==> src/rtl/ztimer_pkg.sv <==
// Shared types and defaults for the ring-oscillator timer readout.
package ztimer_pkg;

    localparam int unsigned DEFAULT_CNT_W = 32;
    localparam int unsigned BYTES_PER_CNT = DEFAULT_CNT_W / 8;

    typedef enum logic [1:0] {
        StIdle,
        StSample,
        StCompare,
        StShift
    } rd_state_e;

endpackage

==> src/rtl/ztimer_stable_sampler.sv <==
// Captures an asynchronously running count and re-compares it until two
// consecutive samples agree or the retry budget runs out.
module ztimer_stable_sampler
    import ztimer_pkg::*;
#(
    parameter int unsigned CNT_W     = DEFAULT_CNT_W,
    parameter int unsigned MAX_RETRY = 7
) (
    input  logic             clk_i,
    input  logic             rst_i,
    input  logic             start_i,
    input  logic [CNT_W-1:0] cnt_i,
    output logic             done_o,
    output logic [CNT_W-1:0] snap_o,
    output logic             unstable_o
);

    localparam int unsigned RetryW = $clog2(MAX_RETRY + 1);

    logic              active_q, active_d;
    logic [CNT_W-1:0]  snap_q, snap_d;
    logic [RetryW-1:0] retry_q, retry_d;
    logic [RetryW-1:0] retry_inc;

    always_comb begin
        active_d   = active_q;
        snap_d     = snap_q;
        retry_d    = retry_q;
        done_o     = 1'b0;
        unstable_o = 1'b0;
        retry_inc  = retry_q + 1'b1;
        if (start_i) begin
            active_d = 1'b1;
            snap_d   = cnt_i;
            retry_d  = '0;
        end else if (active_q) begin
            if (cnt_i == snap_q) begin
                done_o   = 1'b1;
                active_d = 1'b0;
            end else begin
                snap_d  = cnt_i;
                retry_d = retry_inc;
                // Give up with the most recent sample once the budget is spent.
                if (retry_inc == RetryW'(MAX_RETRY)) begin
                    done_o     = 1'b1;
                    unstable_o = 1'b1;
                    active_d   = 1'b0;
                end
            end
        end
    end

    assign snap_o = snap_d;

    always_ff @(posedge clk_i or posedge rst_i) begin
        if (rst_i) begin
            active_q <= 1'b0;
            snap_q   <= '0;
            retry_q  <= '0;
        end else begin
            active_q <= active_d;
            snap_q   <= snap_d;
            retry_q  <= retry_d;
        end
    end

endmodule

==> src/rtl/ztimer_readout.sv <==
// Selects one timer count, takes a stable snapshot and streams it MSB byte first.
// ZTIMER_READOUT_CHK_EN appends an XOR checksum byte to each frame.
module ztimer_readout
    import ztimer_pkg::*;
#(
    parameter int unsigned N_TIMERS  = 4,
    parameter int unsigned CNT_W     = BYTES_PER_CNT * 8,
    parameter int unsigned MAX_RETRY = 7
) (
    input  logic                                         clk_i,
    input  logic                                         rst_i,
    input  logic                                         rd_req_i,
    input  logic [(N_TIMERS > 1 ? $clog2(N_TIMERS) : 1)-1:0] rd_sel_i,
    input  logic [N_TIMERS*CNT_W-1:0]                    cnt_bus_i,
    input  logic                                         byte_ack_i,
    output logic [7:0]                                   dout_o,
    output logic                                         dout_valid_o,
    output logic                                         frame_last_o,
    output logic                                         busy_o,
    output logic                                         unstable_o
);

    localparam int unsigned SelW   = (N_TIMERS > 1) ? $clog2(N_TIMERS) : 1;
    localparam int unsigned NBytes = CNT_W / 8;
`ifdef ZTIMER_READOUT_CHK_EN
    localparam int unsigned FrameBytes = NBytes + 1;
`else
    localparam int unsigned FrameBytes = NBytes;
`endif
    localparam int unsigned IdxW = $clog2(FrameBytes + 1);

    rd_state_e         state_q, state_d;
    logic [SelW-1:0]   sel_q, sel_d;
    logic [CNT_W-1:0]  snap_q, snap_d;
    logic [IdxW-1:0]   idx_q, idx_d;
    logic [7:0]        dout_q, dout_d;
    logic              valid_q, valid_d, last_q, last_d;
    logic              busy_q, busy_d, unst_q, unst_d;
    logic [CNT_W-1:0]  cnt_sel;
    logic              samp_start, samp_done, samp_unstable;
    logic [CNT_W-1:0]  samp_snap;

    function automatic logic [7:0] frame_byte(input logic [CNT_W-1:0] snap,
                                              input logic [IdxW-1:0]  idx);
        logic [7:0] b;
        b = '0;
        for (int j = 0; j < NBytes; j++) begin
            if (idx == IdxW'(j)) b = snap[CNT_W-1-8*j -: 8];
        end
`ifdef ZTIMER_READOUT_CHK_EN
        if (idx == IdxW'(NBytes)) begin
            for (int j = 0; j < NBytes; j++) b = b ^ snap[8*j +: 8];
        end
`endif
        return b;
    endfunction

    // Out-of-range selects leave the count at zero, which always reads as stable.
    always_comb begin
        cnt_sel = '0;
        for (int i = 0; i < N_TIMERS; i++) begin
            if (sel_q == SelW'(i)) cnt_sel = cnt_bus_i[i*CNT_W +: CNT_W];
        end
    end

    ztimer_stable_sampler #(
        .CNT_W    (CNT_W),
        .MAX_RETRY(MAX_RETRY)
    ) u_sampler (
        .clk_i     (clk_i),
        .rst_i     (rst_i),
        .start_i   (samp_start),
        .cnt_i     (cnt_sel),
        .done_o    (samp_done),
        .snap_o    (samp_snap),
        .unstable_o(samp_unstable)
    );

    always_comb begin
        state_d    = state_q;
        sel_d      = sel_q;
        snap_d     = snap_q;
        idx_d      = idx_q;
        dout_d     = dout_q;
        valid_d    = valid_q;
        last_d     = last_q;
        busy_d     = busy_q;
        unst_d     = unst_q;
        samp_start = 1'b0;
        unique case (state_q)
            StIdle: begin
                if (rd_req_i) begin
                    sel_d   = rd_sel_i;
                    unst_d  = 1'b0;
                    busy_d  = 1'b1;
                    state_d = StSample;
                end
            end
            StSample: begin
                samp_start = 1'b1;
                state_d    = StCompare;
            end
            StCompare: begin
                if (samp_done) begin
                    snap_d  = samp_snap;
                    idx_d   = '0;
                    dout_d  = frame_byte(samp_snap, IdxW'(0));
                    valid_d = 1'b1;
                    last_d  = (FrameBytes == 1);
                    unst_d  = samp_unstable;
                    state_d = StShift;
                end
            end
            StShift: begin
                if (byte_ack_i && valid_q) begin
                    if (idx_q == IdxW'(FrameBytes - 1)) begin
                        valid_d = 1'b0;
                        last_d  = 1'b0;
                        busy_d  = 1'b0;
                        state_d = StIdle;
                    end else begin
                        idx_d  = idx_q + 1'b1;
                        dout_d = frame_byte(snap_q, idx_q + 1'b1);
                        last_d = ((idx_q + 1'b1) == IdxW'(FrameBytes - 1));
                    end
                end
            end
            default: state_d = StIdle;
        endcase
    end

    always_ff @(posedge clk_i or posedge rst_i) begin
        if (rst_i) begin
            state_q <= StIdle;
            sel_q   <= '0;
            snap_q  <= '0;
            idx_q   <= '0;
            dout_q  <= '0;
            valid_q <= 1'b0;
            last_q  <= 1'b0;
            busy_q  <= 1'b0;
            unst_q  <= 1'b0;
        end else begin
            state_q <= state_d;
            sel_q   <= sel_d;
            snap_q  <= snap_d;
            idx_q   <= idx_d;
            dout_q  <= dout_d;
            valid_q <= valid_d;
            last_q  <= last_d;
            busy_q  <= busy_d;
            unst_q  <= unst_d;
        end
    end

    assign dout_o       = dout_q;
    assign dout_valid_o = valid_q;
    assign frame_last_o = last_q;
    assign busy_o       = busy_q;
    assign unstable_o   = unst_q;

endmodule

==> config.mk <==
export PLATFORM = asap7
export DESIGN_NAME = ztimer_readout
export DESIGN_NICKNAME = d
export VERILOG_FILES = /design/src/rtl/ztimer_pkg.sv /design/src/rtl/ztimer_stable_sampler.sv /design/src/rtl/ztimer_readout.sv
export SDC_FILE = /design/constraint.sdc
export NUM_CORES = 1
export LEC_CHECK = 0
export BUFFER_PORTS_ARGS = -buffer_cell BUFx2_ASAP7_75t_R
export CORE_AREA = 3 3 16.8 19.7
export CORNER = WC
export DETAILED_ROUTE_END_ITERATION = 8
export DIE_AREA = 0 0 19.8 22.7
export PLACE_DENSITY = 0.67
export SYNTH_ARGS = -nofsm -noshare
export SYNTH_HDL_FRONTEND = slang
export SYNTH_HIERARCHICAL = 1
export SYNTH_MINIMUM_KEEP_SIZE = 0
export SYNTH_SLANG_ARGS = --single-unit
==> constraint.sdc <==
# times in ps, capacitances in fF
create_clock -name clk_i -period 950 [get_ports clk_i]
set_clock_uncertainty 15 [all_clocks]
set_input_delay 0 -clock clk_i [delete_from_list [all_inputs] [get_ports clk_i]]
set_output_delay 0 -clock clk_i [all_outputs]
set_load 2 [all_outputs]
[After elaboration in Yosys (flattened, before gate mapping)]
Index checks and enable logic that the tools add are counted.
W data, S select, Z words.
Storage, ports and cells
  output and inout bits: 12
  bits of input ports: 134
  register bits: 87
  logic and storage cells: 101
Operators by class
  $add $sub $neg: 2
  reduce and logical (&&, ||, !) cells: 17
  equality and inequality tests: 18
  mux-type cells: 52
Operators with widths (count)
  $mux W32: 7
  $mux W8: 7
  $eq A32 B32 Y1: 1
  $mux W1: 21
  $mux W3: 6
  $pmux W8 S2: 1
  $reduce_and A4 Y1: 4
  $ne A2 B2 Y1 const B: 6
  $eq A3 B2 Y1 const B: 3
  $eq A2 B2 Y1 const B: 4
  $mux W2: 4
  $pmux W1 S2: 4
  $pmux W2 S4: 1
  $reduce_bool A2 Y1: 4
  $add A3 B1 Y3 const B: 2
  $pmux W3 S2: 1
  $reduce_and A2 Y1: 3
  $reduce_and A3 Y1: 2
  $eq A2 B1 Y1 const B: 2
  $logic_not A2 Y1: 2
  $eq A3 B1 Y1 const B: 1
  $eq A3 B3 Y1 const B: 1
  $logic_not A3 Y1: 1
  $logic_and A1 B1 Y1: 1

[Longest topological paths before layout]
Gate-level depths: netlist (run 1).
  depth in word-level cells: 11
  gate-level depth with buffers: 17
  mapped depth without buffers: 14

[Cells and area by module]
Netlist (run 1), hierarchy kept.
Modules (own cells, without submodules)
  ztimer_readout: times used 1, area an instance 58.058 µm², sequential area each 19.333 µm², cells an instance 500
  ztimer_stable_sampler: times used 1, area an instance 30.851 µm², sequential area each 13.647 µm², cells an instance 184

[Least setup slack after synthesis (run 1)]
No wires, ideal clock.
  path kind: register to register
  start: register sel_q[0]
  end: register dout_q[0], in the netlist dout_o[0]
  buffers on the path: 4
  data required time: 900.5 ps
  slack: 39.4 ps
  arrival time: 861.1 ps
  cell stages (with the launch flop): 18
  setup time: 34.5 ps
  period minus slack after synthesis: 910.6 ps
  path through: DFFASRHQNx1 > BUFx2 > BUFx2 > BUFx2 > OA211x2 > INVx1 > OA21x2 > XNOR2x2 > OR4x1 > OR5x1 > OR4x1 > AOI211x1 > AND2x2 > AO32x2 > OA21x2 > BUFx12f > OA21x2 > AO22x2
Between the ends
  word-level cells in the longest chain between the ends: 11
  elaborated cells between the ends (all ways): 19
  classes of those cells: 5 x eq/ne; 12 x mux; 2 x reduce/logical
Ends and longest elaborated chain
  from (decl): line ztimer_readout.sv:33  | logic [SelW-1:0] sel_q, sel_d;
  from (signal assigned): line ztimer_readout.sv:145  | sel_q <= sel_d;
  $logic_not A2 Y1: line ztimer_readout.sv:62  | if (sel_q == SelW'(i)) cnt_sel = cnt_bus_i[i*CNT_W +: CNT_W];
  $mux W32 (3 in a row): line ztimer_readout.sv:62
  $mux W32 (*): line ztimer_readout.sv:62
  named net cnt_sel[10]: line ztimer_readout.sv:39  | logic [CNT_W-1:0] cnt_sel;
  $eq A32 B32 Y1 (*): line ztimer_stable_sampler.sv:37  | if (cnt_i == snap_q) begin
  $mux W1 (*): line ztimer_stable_sampler.sv:37
  $mux W1 (*): line ztimer_stable_sampler.sv:36  | end else if (active_q) begin
  $mux W1 (*): line ztimer_stable_sampler.sv:32  | if (start_i) begin
  named net samp_done: line ztimer_readout.sv:40  | logic samp_start, samp_done, samp_unstable;
  $ne A2 B2 Y1 (no source line) (*)
  $reduce_and A4 Y1 (no source line) (*)
  to (signal assigned): line ztimer_readout.sv:148  | dout_q <= dout_d;
  to (decl): line ztimer_readout.sv:36  | logic [7:0] dout_q, dout_d;
Mark *: on every way through the listed nets, which the timed path passes. The rest lies on a longest branch. The select of a mux whose other input is x is not followed.
A chain may end at the register's enable or synchronous reset.

[Worst setup path in the final report (run 1)]
  start: register sel_q[1]
  end: register dout_q[5], in the netlist dout_o[5]
The elaborated chain is that of the path after synthesis.

==> results.json, run 1 <==
{
  "worstPathRequired_ps": 1005,
  "criticalPathCategory": "flip-flop to flip-flop",
  "wl_m3_um": 982,
  "grt_max_degree": 61,
  "clockPowerShare": 0.081,
  "place.gp.congestion": 0.564,
  "ys_async_sr_fraction": 1.00,
  "hold_path.class": "input port to flip-flop",
  "cp_num_cells": 14,
  "worstReg2RegEnd": "dout_o[5]",
  "drc": 0,
  "final_common_cell": "BUFx2",
  "cpMaxStageDelayCell": "DFFASRHQNx1",
  "numCtsBuffers": 9,
  "overflow": 0,
  "core_um2": 223,
  "hold_violations": 0,
  "wl_m2_um": 772,
  "syn_avg_cell_area_um2": 0.130,
  "p_sw_uw": 238,
  "io_pins": 146,
  "fillers": 1219,
  "antennaDiodeCount": 0,
  "syn2layout_area_growth_pct": 26.5,
  "setup_viol": 0,
  "drv_slew": 0,
  "clk-insertion-delay-late_ps": 99,
  "layout_common_cells": "BUFx2, INVx1, DFFASRHQNx1, TIEHIx1, OA21x2",
  "ant_nets": 0,
  "crit_arrival_ps": 977,
  "combPwrFrac": 0.626,
  "grt.total_usage": 0.0638,
  "status": "completed",
  "drt-initial-drc-count": 274,
  "start_util": 0.399,
  "htree_levels": 3,
  "fin_nets": 1112,
  "cts_tree": "done",
  "cp_cell_sequence": "BUFx8 -> OA211x2 -> INVx1 -> OA21x2 -> XNOR2x2 -> OR4x1 -> OR5x1 -> OR4x1 -> AOI211x1 -> AND2x2 -> AO32x2 -> OA21x2 -> OA21x2 -> AO22x1",
  "portBuffers": 145,
  "p_seq_frac": 0.293,
  "slew_headroom": 0.204,
  "critPathLaunchType": "flip-flop",
  "viasPerCell": 6.46,
  "wl_m4_um": 514,
  "grt_pass1_wl_um": 3620,
  "ir_drop_v": 0.00151,
  "place_hpwl_um": 1890,
  "reg2reg_slack_ps": 27,
  "drive_gt1_frac": 0.493,
  "grt_pass1_vias": 6533,
  "setup_tns_ps": 0,
  "die_area_um2": 449,
  "path_buf_inv": 2,
  "wl_per_cell_um": 2.16,
  "cts.sinks": 87,
  "cts-root-buf": "BUFx4",
  "cp_slowest_stage_delay_ps": 98,
  "ys_seq_elements": 87,
  "synth_flop_cell": "DFFASRHQNx1",
  "num_rows": 60,
  "via_count": 7124,
  "maxCapViolations": 0,
  "ys_types": 34,
  "crit_top_cell": "OA21x2",
  "p_sw_frac": 0.379,
  "die_h_um": 22.7,
  "endpoint_kind": "flip-flop",
  "die_x_um": 19.8,
  "path_clk_slew_ps": 45,
  "syn_inst": 684,
  "seq_area_frac_synth": 0.371,
  "critPathLaunch": "sel_q[1]",
  "rsz0062_at_grt": "no",
  "critPathCapture": "dout_o[5]",
  "tightest_slew_ps": 255,
  "yosysWarnings": 33,
  "fmax_ghz": 1.08,
  "syn_area_um2": 88.9,
  "leakagePower_nw": 1120,
  "fin_crit_sh": 0.971,
  "cp_max_fo": 60,
  "crit_family": "compound AO/OA/AOI/OAI gates",
  "drt-total-wl_um": 2380,
  "powerDensity_nw_per_um2": 5580,
  "period_minus_slack_ps": 923,
  "reg2reg_depth": 14,
  "post-route-util": 0.504,
  "cts_max_path_buffers": 2,
  "drt-pass1-iter-count": 4,
  "r2r_start": "sel_q[1]",
  "p_int_uw": 389
}
==> power by group through the flow <==
stage	clock [mW]	combinational (mW)	sequential, mW
6_report	0.0508	0.393	0.184
5_1_grt	0.0541	0.413	0.187
4_1_cts	0.0513	0.391	0.185
3_5_place_dp	0	0.366	0.187
3_3_place_gp	0	0.364	0.187
2_1_floorplan	0	0.323	0.177
==> worst min-delay path by stage <==
stage / depth (start not counted) / from / endpoint
final: 6 / cnt_bus_i[57] / u_sampler/snap_q[25]
after global routing: 6 / cnt_bus_i[57] / u_sampler/snap_q[25]
after CTS: 6 / cnt_bus_i[25] / u_sampler/snap_q[25]
after detailed placement: 2 / rd_sel_i[1] / sel_q[1]
after global placement: 2 / rd_sel_i[1] / sel_q[1]
after floorplan: 1 / rd_sel_i[0] / sel_q[0]
==> layout make-up <==
type | count | area [um2] | share of cell area
flip-flops and latches | 87 | 33.0 | 0.293
clock inverters | 6 | 0.539 | 0.00480
inverters | 100 | 4.43 | 0.0394
tie cells | 87 | 3.81 | 0.0338
repair buffers | 245 | 18.4 | 0.164
clock buffers | 10 | 1.09 | 0.00972
well taps | 120 | 3.50 | 0.0311
multi-input cells | 448 | 47.7 | 0.424
==> logic make-up after synthesis <==
| family | count (synthesis) | share of synthesized area |
|---|---|---|
| AND/OR/NAND/NOR | 187 | 0.190 |
| buffers and inverters | 147 | 0.0913 |
| AO/OA/AOI/OAI | 229 | 0.289 |
| XOR/XNOR | 32 | 0.0577 |
| flip-flops | 87 | 0.371 |
| other | 2 | 0.000984 |
==> per-stage QoR <==
stage | instances | total power [mW] | worst slack [ps] | area (um2) | hold slack (ps)
2_1_floorplan | 769 | 0.500 | 39.4 | 92.6 | -0.153
3_3_place_gp | 1006 | 0.551 | 25.5 | 105 | 25.8
3_5_place_dp | 1006 | 0.553 | 19.5 | 105 | 25.7
4_1_cts | 1100 | 0.628 | 11.9 | 112 | 0.107
5_1_grt | 1103 | 0.654 | 5.81 | 112 | 1.50
6_report | 1103 | 0.628 | 27.5 | 112 | 1.32
==> Yosys cell counts (2+ instances only) <==
| cell type | n | share of area |
|---|---|---|
| AND2x2 | 39 | 0.038 |
| AND3x1 | 5 | 0.0049 |
| AND4x1 | 4 | 0.0046 |
| AO21x1 | 53 | 0.052 |
| AO221x1 | 4 | 0.0066 |
| AO22x1 | 3 | 0.0044 |
| AO22x2 | 33 | 0.054 |
| AOI211x1 | 2 | 0.0039 |
| AOI21x1 | 2 | 0.0026 |
| BUFx2 | 42 | 0.034 |
| BUFx3 | 3 | 0.0030 |
| DFFASRHQNx1 | 87 | 0.37 |
| INVx1 | 99 | 0.049 |
| NAND2x1 | 65 | 0.064 |
| NOR2x1 | 38 | 0.037 |
| OA211x2 | 33 | 0.043 |
| OA21x2 | 78 | 0.090 |
| OAI21x1 | 8 | 0.010 |
| OAI22x1 | 9 | 0.015 |
| OR2x2 | 2 | 0.0020 |
| OR3x1 | 9 | 0.0089 |
| OR4x1 | 22 | 0.025 |
| TIEHIx1 | 2 | 0.00098 |
| XNOR2x2 | 32 | 0.058 |
==> flip-flops by register name, indices dropped and copies added, names as in the netlist, 2 cells and up <==
register           flops
dout_o                 8
idx_q                  3
sel_q                  2
snap_q                32
state_q                2
u_sampler/retry_q      3
u_sampler/snap_q      32
==> worst register-to-register path, stage delays in order (launching register included) <==
cell and delay (ps):
DFFASRHQNx1 98, BUFx8 62, OA211x2 101, INVx1 15, OA21x2 35, XNOR2x2 56
OR4x1 58, OR5x1 84, OR4x1 69, AOI211x1 40, AND2x2 49, AO32x2 56
OA21x2 75, OA21x2 48, AO22x1 32
==> repair_timing <==
item	CTS	global route
setup buffers	0	1
resized for setup	0	3
endpoints found under the hold margin	99	2
hold buffers	78	2
setup endpoints to repair	0	29
==> routing by layer <==
metal,up-vias,global-route usage
M7,-,0
M6,0,0
M5,2,0.0225
M4,54,0.0631
M3,476,0.108
M2,3792,0.125
M1,2800,-
Note: power is estimated with default switching activity, not from simulation.
==> inputs of run 2 (changes only) <==
CORE_AREA = 3 3 15.3 18   (was 3 3 16.8 19.7)
DIE_AREA = 0 0 18.3 21   (was 0 0 19.8 22.7)
PLACE_DENSITY = 0.79   (was 0.67)
==> run 2 against run 1 <==
Worst hold slack better by 2.9 ps. Setup slack lost 2.1 ps. Wire length down 4.5%. Critical path depth rose by 2. Sequential power is essentially flat. Sequential share of layout area shrank 0.057 points. Via count shrank 0.62%. Cell area rose by 0.19%.
==> results.json, run 2 (synthesis gave the netlist of run 1 again) <==
{
  "num_rows": 54,
  "overflow": 0,
  "antennaDiodeCount": 0,
  "clk-insertion-delay-late_ps": 99,
  "status": "completed",
  "core_um2": 179,
  "ant_nets": 0,
  "p_sw_uw": 237,
  "grt_pass1_vias": 6523,
  "grt_max_degree": 58,
  "hold_violations": 0,
  "slew_headroom": 0.211,
  "hold_path.class": "input port to flip-flop",
  "layout_common_cells": "BUFx2, INVx1, DFFASRHQNx1, TIEHIx1, OA21x2",
  "cts_tree": "done",
  "fin_ws_ps": 25.4,
  "start_util": 0.497,
  "grt_pass1_wl_um": 3470,
  "drt-total-wl_um": 2270,
  "wl_per_cell_um": 2.08,
  "leakagePower_nw": 1120,
  "place.gp.congestion": 0.541,
  "maxCapViolations": 0,
  "p_sw_frac": 0.380,
  "rsz0062_at_grt": "no",
  "fin_cells": 1092,
  "reg2reg_depth": 16,
  "drt-pass1-iter-count": 4,
  "htree_levels": 3,
  "crit_family": "compound AO/OA/AOI/OAI gates",
  "path_buf_inv": 3,
  "drive_gt1_frac": 0.494,
  "dp.cells": 994,
  "drv_slew": 0,
  "cpMaxStageDelayCell": "DFFASRHQNx1",
  "setup_viol": 0,
  "place_hpwl_um": 1790,
  "worstPathRequired_ps": 1004,
  "numCtsBuffers": 9,
  "fin_crit_sh": 0.973,
  "fin_nets": 1113,
  "cts.sinks": 87,
  "powerDensity_nw_per_um2": 5530,
  "cp_cell_sequence": "BUFx6f -> BUFx6f -> NAND2x1 -> OA211x2 -> INVx1 -> OA21x2 -> XNOR2x2 -> OR4x1 -> OR5x1 -> OR4x1 -> AOI211x1 -> AND2x2 -> AO32x2 -> OA21x2 -> OA21x2 -> AO22x2",
  "endpoint_kind": "flip-flop",
  "final_common_cell": "BUFx2",
  "cts_max_path_buffers": 2,
  "cp_num_cells": 16,
  "combPwrFrac": 0.623,
  "viasPerCell": 6.48,
  "criticalPathCategory": "flip-flop to flip-flop",
  "fmax_ghz": 1.08,
  "crit_top_cell": "OA21x2",
  "die_area_um2": 384,
  "post-place-ws_ps": 34.2,
  "p_seq_frac": 0.295,
  "drc": 0,
  "cp_slowest_stage_delay_ps": 97,
  "via_count": 7080,
  "hold_depth": 6,
  "syn2layout_area_growth_pct": 26.8,
  "die_h_um": 21,
  "io_pins": 146,
  "critPathLaunchType": "flip-flop",
  "p_int_uw": 386,
  "ir_drop_v": 0.00144,
  "portBuffers": 145,
  "die_x_um": 18.3,
  "clockPowerShare": 0.082,
  "cts-root-buf": "BUFx4",
  "tightest_slew_ps": 253,
  "setup_tns_ps": 0,
  "crit_arrival_ps": 978,
  "cp_max_fo": 21,
  "period_minus_slack_ps": 925,
  "drt-initial-drc-count": 204,
  "path_clk_slew_ps": 51,
  "grt.total_usage": 0.0702
}
-- run 2: cell count changes in the layout (fill, tap and decap cells not counted), sizes merged --
cell	previous run	this run
CKINVDC	0	3
INV	106	104
-- run 2: worst reg2reg max path, delay by kind of cell (launching register included) --
kind	cells	stage delay (ps)
AOI/OAI and AO/OA	7	333
and+or+nand+nor	5	279
buffers and inverters	3	114
DFF	1	97
xor gates and xnor gates	1	56
-- run 2: power by group through the flow --
| stage | logic [mW] | registers [mW] | clock network (mW) |
|---|---|---|---|
| after floorplan | 0.323 | 0.177 | 0 |
| after global placement | 0.360 | 0.186 | 0 |
| after detailed placement | 0.363 | 0.186 | 0 |
| after CTS | 0.387 | 0.184 | 0.0515 |
| after global routing | 0.407 | 0.187 | 0.0541 |
| final | 0.389 | 0.184 | 0.0510 |
-- run 2: path summary, 6_finish.rpt --
path                                   endpoint  slack [ps]           from
max                                   dout_o[0]          25       sel_q[0]
min                        u_sampler/snap_q[29]           4  cnt_bus_i[29]
max reg2reg                           dout_o[0]          25       sel_q[0]
min reg2reg                           dout_o[3]          67      dout_o[3]
max in group asynchronous             snap_q[4]         804          rst_i
min in group asynchronous              sel_q[0]          15          rst_i
-- run 2: routing by layer --
layer  part of all wire  routed length (um)  global-route usage
M5                0.068                 155              0.0316
M3                 0.41                 933               0.122
M6                    0                   0                   0
M4                 0.21                 480              0.0644
M7                    0                   0                   0
M2                 0.31                 702               0.132
-- run 2: layout make-up --
cell class	count	area, um2
Timing Repair Buffer	246	18.3
Fill cell	943	66.0
Inverter	100	4.45
Clock buffer	9	0.919
Multi-Input combinational cell	448	47.7
Clock inverter	7	1.39
Tap cell	108	3.15
Sequential cell	87	33.0
Tie cell	87	3.81
-- run 2: what timing repair did --
item / CTS / global route
setup endpoints to repair: 0 / 5
endpoints found under the hold margin: 99 / 0
hold buffers: 78 / 0
resized for setup: 0 / 1
setup buffers: 0 / 4
-- run 2: metrics by stage --
step	hold WS [ps]	power [mW]	utilization	area (um2)
after floorplan	-0.153	0.500	-	92.6
final	4.23	0.624	0.631	113
after global routing	2.64	0.648	0.631	113
after global placement	25.6	0.546	0.584	104
after CTS	0.965	0.623	0.629	112
after detailed placement	25.8	0.549	0.584	104
==> inputs of run 3 (changes only) <==
HOLD_SLACK_MARGIN = 6.0   (was unset)
==> run 3 against run 2 <==
Wire length up 1.8%. Cell count up 1.9%. Combinational power increased by 2%. Sequential share of layout area shrank 0.39 points. Sequential power is essentially flat. Die area is the same. Register-to-register slack lost 3 ps. Setup slack got worse by 2.6 ps. Largest power group unchanged.
==> results.json, run 3 (synthesis gave the netlist of run 1 again) <==
{
  "fin_nets": 1134,
  "rsz0062_at_grt": "no",
  "drv_slew": 0,
  "hold_path.class": "input port to flip-flop",
  "power_uw": 632,
  "period_minus_slack_ps": 927,
  "num_rows": 54,
  "wl_m4_um": 488,
  "worstPathRequired_ps": 1004,
  "whs_endpoint": "u_sampler/snap_q[28]",
  "cp_max_fo": 27,
  "post-route-util": 0.639,
  "start_util": 0.497,
  "hold_depth": 6,
  "die_x_um": 18.3,
  "portBuffers": 145,
  "ant_nets": 0,
  "die_h_um": 21,
  "fillers": 926,
  "drive_gt1_frac": 0.504,
  "place.gp.congestion": 0.541,
  "worstReg2RegEnd": "dout_o[5]",
  "drt-initial-drc-count": 216,
  "use_m2": 0.132,
  "endpoint_kind": "flip-flop",
  "drt-total-wl_um": 2310,
  "via_count": 7140,
  "path_clk_slew_ps": 49,
  "cts_max_path_buffers": 2,
  "crit_arrival_ps": 981,
  "grt_max_degree": 58,
  "ir_drop_v": 0.00164,
  "core_um2": 179,
  "grtUsagem4": 0.0650,
  "clk-insertion-delay-late_ps": 98,
  "die_area_um2": 384,
  "hold_violations": 0,
  "cts-root-buf": "BUFx4",
  "grt.total_usage": 0.0714,
  "syn2layout_area_growth_pct": 28.5,
  "fin_crit_sh": 0.976,
  "wl_per_cell_um": 2.08,
  "drc": 0,
  "wl_m3_um": 966,
  "grt_pass1_wl_um": 3530,
  "final_common_cell": "BUFx2",
  "status": "completed",
  "critPathLaunchType": "flip-flop",
  "layout_common_cells": "BUFx2, INVx1, DFFASRHQNx1, TIEHIx1, OA21x2",
  "grt_pass1_vias": 6643,
  "reg2reg_depth": 16,
  "fmax_ghz": 1.08,
  "numCtsBuffers": 9,
  "setup_viol": 0,
  "powerDensity_nw_per_um2": 5530,
  "cts.sinks": 87,
  "maxCapViolations": 0,
  "io_pins": 146,
  "place_hpwl_um": 1790,
  "r2r_start": "sel_q[0]",
  "criticalPathCategory": "flip-flop to flip-flop",
  "slew_headroom": 0.213,
  "grt_use_m3": 0.126,
  "reg2reg_slack_ps": 23,
  "htree_levels": 3,
  "drt-pass1-iter-count": 4,
  "cts_tree": "done",
  "hold_path.startpoint": "cnt_bus_i[60]",
  "setup_tns_ps": 0,
  "tightest_slew_ps": 252,
  "overflow": 0,
  "wl_m2_um": 702,
  "grt_busiest_layer": "M2",
  "viasPerCell": 6.42,
  "antennaDiodeCount": 0,
  "leakagePower_nw": 1140
}
==> run 3: cell count changes in the layout (fill, tap and decap cells not counted) <==
cell | previous run | this run
BUFx2 | 236 | 257
==> run 3: what timing repair did <==
action	CTS	global route
hold endpoints to repair	100	0
resized for setup	0	1
endpoints found under the setup margin	0	8
setup buffers	0	5
hold buffers	98	0
==> run 3: per-layer routing <==
metal,share of wire,vias up
M5,0.067,0
M2,0.30,3736
M4,0.21,91
M1,-,2844
M6,0,0
M7,0,-
M3,0.42,469
==> run 3: how the worst max path moves through the flow <==
stage          cells after the start   endpoint  slack (ps)      from
2_1_floorplan                     17  dout_o[0]          39  sel_q[0]
3_3_place_gp                      16  dout_o[5]          44  sel_q[0]
3_5_place_dp                      16  dout_o[5]          34  sel_q[0]
4_1_cts                           15  dout_o[0]          12  sel_q[0]
5_1_grt                           16  dout_o[0]           2  sel_q[0]
6_report                          16  dout_o[5]          23  sel_q[0]
==> run 3: power breakdown <==
group	internal, mW	total, mW	switching [mW]	leakage, nW
logic	0.227	0.397	0.169	897
registers	0.147	0.184	0.0371	211
clock network	0.0177	0.0511	0.0334	27.7
total	0.391	0.632	0.240	1140
==> run 3: cell type report <==
cell class	instances	area (um2)	share of cell area
inverters	100	4.45	0.0389
tie cells	87	3.81	0.0333
flip-flops and latches	87	33.0	0.289
clock buffers	9	0.919	0.00804
repair buffers	267	19.8	0.174
well taps	108	3.15	0.0276
multi-input cells	448	47.7	0.418
clock inverters	7	1.39	0.0121
==> run 3: critical path, stage by stage, from the launching register on <==
cell         delay (ps)
DFFASRHQNx1         102
BUFx6f               46
BUFx5                62
AND2x2               44
AO21x1               33
BUFx2                29
OA21x2               38
XNOR2x2              42
OR4x1                61
OR4x1                60
OR4x1                70
AOI211x1             39
AND2x2               48
AO32x2               58
OA21x2               66
OA21x2               44
AO22x1               32
==> run 3: through the flow <==
step           setup slack (ps)  cell area (um2)  std cells  hold WS (ps)
6_report                   22.7              114       1113          9.39
5_1_grt                    2.32              114       1113          6.29
4_1_cts                    11.8              114       1108          6.67
3_5_place_dp               34.2              104        994          25.8
3_3_place_gp               43.9              104        994          25.6
2_1_floorplan              39.4             92.6        769        -0.153
